### config.mk
export PLATFORM = asap7
export DESIGN_NAME = alu_packet_engine
export DESIGN_NICKNAME = d
export VERILOG_FILES = /design/src/rtl/alu_packet_engine.sv
export SDC_FILE = /design/constraint.sdc
export NUM_CORES = 1
export LEC_CHECK = 0
export ABC_AREA = 1
export BUFFER_PORTS_ARGS = -buffer_cell BUFx2_ASAP7_75t_R
export CORE_UTILIZATION = 29
export CORNER = BC
export DETAILED_ROUTE_END_ITERATION = 16
export SLEW_MARGIN = 15
export SYNTH_ARGS = -nofsm -noshare
export SYNTH_HDL_FRONTEND = slang
export SYNTH_SLANG_ARGS = --single-unit
### constraint.sdc
# times in ps, capacitances in fF
create_clock -name clk_i -period 346 [get_ports clk_i]
set_input_delay 69.2 -clock clk_i [delete_from_list [all_inputs] [get_ports clk_i]]
set_output_delay 69.2 -clock clk_i [all_outputs]
set_load 1 [all_outputs]
### src/rtl/alu_packet_engine.sv
// alu_packet_engine: parses byte-stream command packets (opcode, reserved, LEN lo/hi, payload)
// and either echoes the payload or reduces 32-bit little-endian operands into a 4-byte result.
// Ports: clk_i/rst_i (async active-high), in_* byte input (valid/ready), out_* byte output (valid/ready).
// Latency: echo byte valid 1 cycle after acceptance; first result byte 1 cycle after last payload byte.
// Backpressure: output register holds while stalled; echo input throttles on a full output register.
// Optional: define ALU_MUL_EN to enable opcode 0x88 (low 32 bits of product); otherwise 0x88 is drained.
module alu_packet_engine (
  input  logic       clk_i,
  input  logic       rst_i,
  input  logic [7:0] in_data_i,
  input  logic       in_valid_i,
  output logic       in_ready_o,
  output logic [7:0] out_data_o,
  output logic       out_valid_o,
  input  logic       out_ready_i
);

  localparam logic [7:0] OPC_ECHO = 8'hEC;
  localparam logic [7:0] OPC_ADD  = 8'hAD;
`ifdef ALU_MUL_EN
  localparam logic [7:0] OPC_MUL  = 8'h88;
`endif

  typedef enum logic [2:0] {
    S_OPC, S_RSV, S_LEN_LO, S_LEN_HI, S_ECHO, S_OPERAND, S_DRAIN, S_RESULT
  } state_t;

  state_t      state_q, state_d;
  logic [7:0]  opc_q, opc_d;
  logic [7:0]  len_lo_q, len_lo_d;
  logic [15:0] rem_q, rem_d;
  logic [31:0] acc_q, acc_d;
  logic [23:0] opnd_q, opnd_d;
  logic [1:0]  byte_idx_q, byte_idx_d;
  logic        first_q, first_d;
  logic [1:0]  res_idx_q, res_idx_d;
  logic        res_pend_q, res_pend_d;
  logic [7:0]  out_data_q, out_data_d;
  logic        out_valid_q, out_valid_d;
  // Low for the first cycle after reset so in_ready_o reads 0 while reset is applied.
  logic        run_q;

  logic        in_fire;
  logic        out_slot_free;
  logic        opc_is_mul;
  logic        opc_is_alu;
  logic        enter_result;
  logic [15:0] len_full;
  logic [15:0] pay_len;
  logic [31:0] word;
  logic [31:0] combined;

  function automatic logic [7:0] byte_of(input logic [31:0] v, input logic [1:0] idx);
    return v[8*idx +: 8];
  endfunction

`ifdef ALU_MUL_EN
  assign opc_is_mul = (opc_q == OPC_MUL);
  assign combined   = opc_is_mul ? (acc_q * word) : (acc_q + word);
`else
  assign opc_is_mul = 1'b0;
  assign combined   = acc_q + word;
`endif

  assign opc_is_alu    = (opc_q == OPC_ADD) || opc_is_mul;
  assign out_slot_free = !out_valid_q || out_ready_i;
  assign len_full      = {in_data_i, len_lo_q};
  assign pay_len       = (len_full < 16'd4) ? 16'd0 : (len_full - 16'd4);
  assign word          = {in_data_i, opnd_q};

  always_comb begin
    in_ready_o = 1'b0;
    if (run_q) begin
      case (state_q)
        S_ECHO:   in_ready_o = out_slot_free;
        S_RESULT: in_ready_o = 1'b0;
        default:  in_ready_o = 1'b1;
      endcase
    end
  end

  assign in_fire     = in_valid_i && in_ready_o;
  assign out_data_o  = out_data_q;
  assign out_valid_o = out_valid_q;

  always_comb begin
    state_d      = state_q;
    opc_d        = opc_q;
    len_lo_d     = len_lo_q;
    rem_d        = rem_q;
    acc_d        = acc_q;
    opnd_d       = opnd_q;
    byte_idx_d   = byte_idx_q;
    first_d      = first_q;
    res_idx_d    = res_idx_q;
    res_pend_d   = res_pend_q;
    out_data_d   = out_data_q;
    out_valid_d  = out_valid_q && !out_ready_i;
    enter_result = 1'b0;

    case (state_q)
      S_OPC: begin
        if (in_fire) begin
          opc_d   = in_data_i;
          state_d = S_RSV;
        end
      end
      S_RSV: begin
        if (in_fire) state_d = S_LEN_LO;
      end
      S_LEN_LO: begin
        if (in_fire) begin
          len_lo_d = in_data_i;
          state_d  = S_LEN_HI;
        end
      end
      S_LEN_HI: begin
        if (in_fire) begin
          rem_d      = pay_len;
          acc_d      = 32'd0;
          first_d    = 1'b1;
          byte_idx_d = 2'd0;
          if (pay_len != 16'd0) begin
            if (opc_q == OPC_ECHO)  state_d = S_ECHO;
            else if (opc_is_alu)    state_d = S_OPERAND;
            else                    state_d = S_DRAIN;
          end else if (opc_is_alu) begin
            enter_result = 1'b1;
          end else begin
            state_d = S_OPC;
          end
        end
      end
      S_ECHO: begin
        if (in_fire) begin
          out_data_d  = in_data_i;
          out_valid_d = 1'b1;
          rem_d       = rem_q - 16'd1;
          if (rem_q == 16'd1) state_d = S_OPC;
        end
      end
      S_OPERAND: begin
        if (in_fire) begin
          rem_d = rem_q - 16'd1;
          // Trailing 1-3 bytes never reach byte 3, so they are absorbed without a combine.
          if (byte_idx_q == 2'd3) begin
            acc_d      = first_q ? word : combined;
            first_d    = 1'b0;
            byte_idx_d = 2'd0;
          end else begin
            opnd_d[8*byte_idx_q +: 8] = in_data_i;
            byte_idx_d                = byte_idx_q + 2'd1;
          end
          if (rem_q == 16'd1) enter_result = 1'b1;
        end
      end
      S_DRAIN: begin
        if (in_fire) begin
          rem_d = rem_q - 16'd1;
          if (rem_q == 16'd1) state_d = S_OPC;
        end
      end
      S_RESULT: begin
        // res_pend_q: byte res_idx_q still waits for the output register (a trailing
        // echo byte of the previous packet may have been stalled there).
        if (res_pend_q) begin
          if (out_slot_free) begin
            out_data_d  = byte_of(acc_q, res_idx_q);
            out_valid_d = 1'b1;
            res_pend_d  = 1'b0;
          end
        end else if (out_valid_q && out_ready_i) begin
          if (res_idx_q == 2'd3) begin
            state_d = S_OPC;
          end else begin
            res_idx_d   = res_idx_q + 2'd1;
            out_data_d  = byte_of(acc_q, res_idx_q + 2'd1);
            out_valid_d = 1'b1;
          end
        end
      end
      default: state_d = S_OPC;
    endcase

    if (enter_result) begin
      state_d   = S_RESULT;
      res_idx_d = 2'd0;
      if (out_slot_free) begin
        out_data_d  = acc_d[7:0];
        out_valid_d = 1'b1;
        res_pend_d  = 1'b0;
      end else begin
        res_pend_d  = 1'b1;
      end
    end
  end

  always_ff @(posedge clk_i or posedge rst_i) begin
    if (rst_i) begin
      state_q     <= S_OPC;
      opc_q       <= 8'h00;
      len_lo_q    <= 8'h00;
      rem_q       <= 16'd0;
      acc_q       <= 32'd0;
      opnd_q      <= 24'd0;
      byte_idx_q  <= 2'd0;
      first_q     <= 1'b1;
      res_idx_q   <= 2'd0;
      res_pend_q  <= 1'b0;
      out_data_q  <= 8'h00;
      out_valid_q <= 1'b0;
      run_q       <= 1'b0;
    end else begin
      state_q     <= state_d;
      opc_q       <= opc_d;
      len_lo_q    <= len_lo_d;
      rem_q       <= rem_d;
      acc_q       <= acc_d;
      opnd_q      <= opnd_d;
      byte_idx_q  <= byte_idx_d;
      first_q     <= first_d;
      res_idx_q   <= res_idx_d;
      res_pend_q  <= res_pend_d;
      out_data_q  <= out_data_d;
      out_valid_q <= out_valid_d;
      run_q       <= 1'b1;
    end
  end

endmodule

==> summary.md <==
| Metric | Value |
|---|---|
| Synth unique cells | 43 |
| Least-Margin Pin Slew | 139 ps |
| CP max FO | 7 |
| IO Port Bufs | 21 |
| TritonCTS clock tree | built |
| Die area | 578 um^2 |
| Antenna Violating Nets Remaining | 0 |
| Clk buf depth | 2 |
| Setup violations, final | 0 |
| Final hold viol count | 0 |
| Max Clk Rate | 3140 MHz |
| DR pass1 iterations | 4 |
| Area growth, synth to finish | 9.27% |
| Worst hold margin | 37.3 ps |
| # hold bufs at CTS | 0 |
| Max Cap Viol | 0 |
| H-tree levels | 3 |
| Vias in the first global route | 9370 |
| Commonest non-fill, non-tap cell in the layout | INVx1 |
| Post-synthesis cell count | 1169 |
| Post-route insts no fill | 1468 |
| Hold path cells | 1 |
| Initial core utilization | 29.3% |
| Critical path data arrival time | 349 ps |
| Routed WL | 3480 um |
| CTS Buf Count | 9 |
| Vias per cell | 7.23 |
| Worst reg-to-reg setup slack | 28 ps |
| Final min period | 318 ps |
| Skew final | 4.23 ps |
| Worst skew pair latency | 46 ps |
| Wire length on M2 | 1380 um |
| Leak Pwr | 88.1 nW |
| Post-Syn Area | 141 um^2 |
| I/O Pins | 22 |
| # clock sinks | 107 |
| Die width | 24.0 um |
| Layout cell share with drive strength beyond 1 | 22.6% |
| Flop pwr share | 25.2% |
| Logic pwr share | 65.1% |
| Cts repair resizes | 0 |
| First-pass GRT wire length | 5320 um |
| Most frequent cells in the layout | INVx1, AO21x1, NOR2x1 |
| Iteration-0 DRC Markers | 260 |
| VDD IR max | 5.60 mV |
| Kind of cell adding the most delay to the critical path | simple AND/OR/NAND/NOR gates |
| #FFs+latches synth | 107 |
| Final net count | 1314 |
| FP Rows | 81 |
| Grt ovf | 0 |
| Critical-path cell list | NAND2x2 -> NOR2x2 -> NAND2x1 -> NOR3x1 -> NAND2x2 -> OAI21x1 -> NAND2x1 -> NOR2x1 -> NAND3x1 -> AOI21x1 -> NAND2x2 -> OAI21x1 -> NAND2x1 |
| Pins Over Slew Limit | 0 |
| Die height | 24.0 um |
| Clk pin slew, worst setup/hold paths | 15 ps |
| P_sw | 0.00162 W |
| Crit. End Element | flop |
| M4 wire len | 253 um |
| Critical path buffer and inverter count | 0 |
| DP HPWL | 2750 um |
| R2R cell count | 13 |
| Hold Crit Class | flop to flop |
| Setup TNS | 0 ps |
| Filler cells | 2272 |
| Core area | 481 um^2 |
| Status | finished, final reports clean |
| Via count | 10600 |
| # diodes | 0 |
| Int Pwr | 0.00181 W |
| Sw Share | 47.2% |
| RSZ-0062 raised after global routing | false |
| Kind of start point of the critical path | flop |
| Clock power share | 9.7% |
| Slowest-stage cell, CP | DFFASRHQNx1 |
| DR WL/cell | 2.37 um |
| Sequential share of the synthesized area | 28.8% |
| Critical path depth | 13 |
| Worst EP required | 377 ps |
| RePlAce Congestion | 0.578 |
| Fin crit share | 92.0% |
| Largest net degree at the start of global routing | 35 |
| Post-CTS Setup Bufs | 0 |
| Syn avg cell area | 0.121 um^2 |
| M3 wire len | 1780 um |
| Placed cells | 1452 |
| Drc violations | 0 |
| Synthesis warning total | 1 |
| Pwr dens | 22200 mW/mm^2 |
| Root Driver | BUFx8 |
| Total GRT Usage | 7.28% |
| Max_slew headroom | 56.5% |
| Setup Crit Path Kind | flop to flop |
| Crit-path max cell delay | 57 ps |
[registers in the layout, summed over array words and instances (netlist names)]
name,count
out_data_o,8
first_q,1
byte_idx_q,2
run_q,1
res_idx_q,2
rem_q,16
res_pend_q,1
state_q,3
opnd_q,24
opc_q,8
len_lo_q,8
out_valid_o,1
acc_q,32
[logic make-up after synthesis]
group                      after synthesis  share of synthesized area [%]
DFF                                    107                           28.8
AOI/OAI and AO/OA                      405                           31.3
and+or+nand+nor                        362                           24.3
adders and majority gates               13                           1.26
other                                    1                         0.0310
xor gates and xnor gates                50                           5.69
buffers and inverters                  231                           8.69
[worst reg2reg max path: cells and delay by family (launching register included)]
kind	cells	stage delay, ps
AO/OA/AOI/OAI	3	51
flip-flops	1	57
AND/OR/NAND/NOR	10	197
[cell type report]
type	count	area, um^2	share of cell area, %
clock buffer	13	2.13	1.38
tie	108	4.72	3.07
inverter	180	7.98	5.18
sequential	107	40.6	26.3
multi-input combinational	830	88.1	57.2
timing repair buffer	65	5.55	3.61
clock inverter	3	0.248	0.161
tap	162	4.72	3.07
[per-layer routing]
| metal | global-route usage (%) | part of all wire [%] |
|---|---|---|
| M4 | 1.17 | 7.3 |
| M5 | 1.43 | 2.0 |
| M7 | 0 | 0 |
| M2 | 17.4 | 40 |
| M6 | 0 | 0 |
| M3 | 15.3 | 51 |
[synthesized netlist by cell type]
| cell type | count | share of area [%] |
|---|---|---|
| AND2x2 | 50 | 3.1 |
| AND3x1 | 21 | 1.3 |
| AND4x1 | 6 | 0.43 |
| AND5x1 | 1 | 0.083 |
| AO21x1 | 151 | 9.4 |
| AO221x1 | 13 | 1.3 |
| AO22x1 | 10 | 0.93 |
| AO22x2 | 1 | 0.10 |
| AO32x1 | 7 | 0.58 |
| AOI211x1 | 2 | 0.25 |
| AOI21x1 | 40 | 3.3 |
| AOI221x1 | 5 | 0.72 |
| AOI22x1 | 7 | 0.72 |
| BUFx12f | 1 | 0.19 |
| BUFx2 | 42 | 2.2 |
| BUFx3 | 3 | 0.19 |
| BUFx4f | 1 | 0.083 |
| BUFx6f | 4 | 0.41 |
| DFFASRHQNx1 | 107 | 29 |
| FAx1 | 1 | 0.14 |
| INVx1 | 175 | 5.4 |
| INVx2 | 4 | 0.17 |
| INVx3 | 1 | 0.052 |
| MAJx2 | 12 | 1.1 |
| NAND2x1 | 100 | 6.2 |
| NAND2x2 | 8 | 0.83 |
| NAND3x1 | 9 | 1.0 |
| NAND3x2 | 1 | 0.21 |
| NOR2x1 | 143 | 8.9 |
| NOR2x2 | 8 | 0.83 |
| NOR3x1 | 8 | 0.91 |
| OA211x2 | 11 | 0.91 |
| OA21x2 | 59 | 4.3 |
| OA22x2 | 6 | 0.62 |
| OAI21x1 | 72 | 6.0 |
| OAI22x1 | 21 | 2.2 |
| OR2x2 | 2 | 0.12 |
| OR3x1 | 2 | 0.12 |
| OR4x1 | 2 | 0.14 |
| OR5x1 | 1 | 0.083 |
| TIEHIx1 | 1 | 0.031 |
| XNOR2x2 | 16 | 1.8 |
| XOR2x2 | 34 | 3.9 |
[through the flow]
stage                     power, W  setup slack (ps)  util (%)  area, um^2
after floorplan            0.00284              22.6         -         146
after global placement     0.00308              10.9      31.5         152
after detailed placement   0.00310              7.64      31.5         152
after CTS                  0.00343              28.6      32.0         154
after global routing       0.00356              14.3      32.0         154
final                      0.00343              27.6      32.0         154
[final timing paths]
path,start,end
max in group asynchronous,rst_i,opnd_q[3]
hold reg to reg,rem_q[9],rem_q[9]
setup / recovery,len_lo_q[2],out_data_o[5]
hold / removal,rem_q[9],rem_q[9]
setup reg to reg,len_lo_q[2],out_data_o[5]
min in group asynchronous,rst_i,len_lo_q[7]
[power groups by stage]
stage                     sequential (W)  combinational [W]  clock, W
after floorplan                 0.000822            0.00202         0
after global placement          0.000872            0.00221         0
after detailed placement        0.000872            0.00222         0
after CTS                       0.000864            0.00223  0.000336
after global routing            0.000878            0.00233  0.000348
final                           0.000864            0.00223  0.000331
Note: power is estimated with default switching activity, not from simulation.
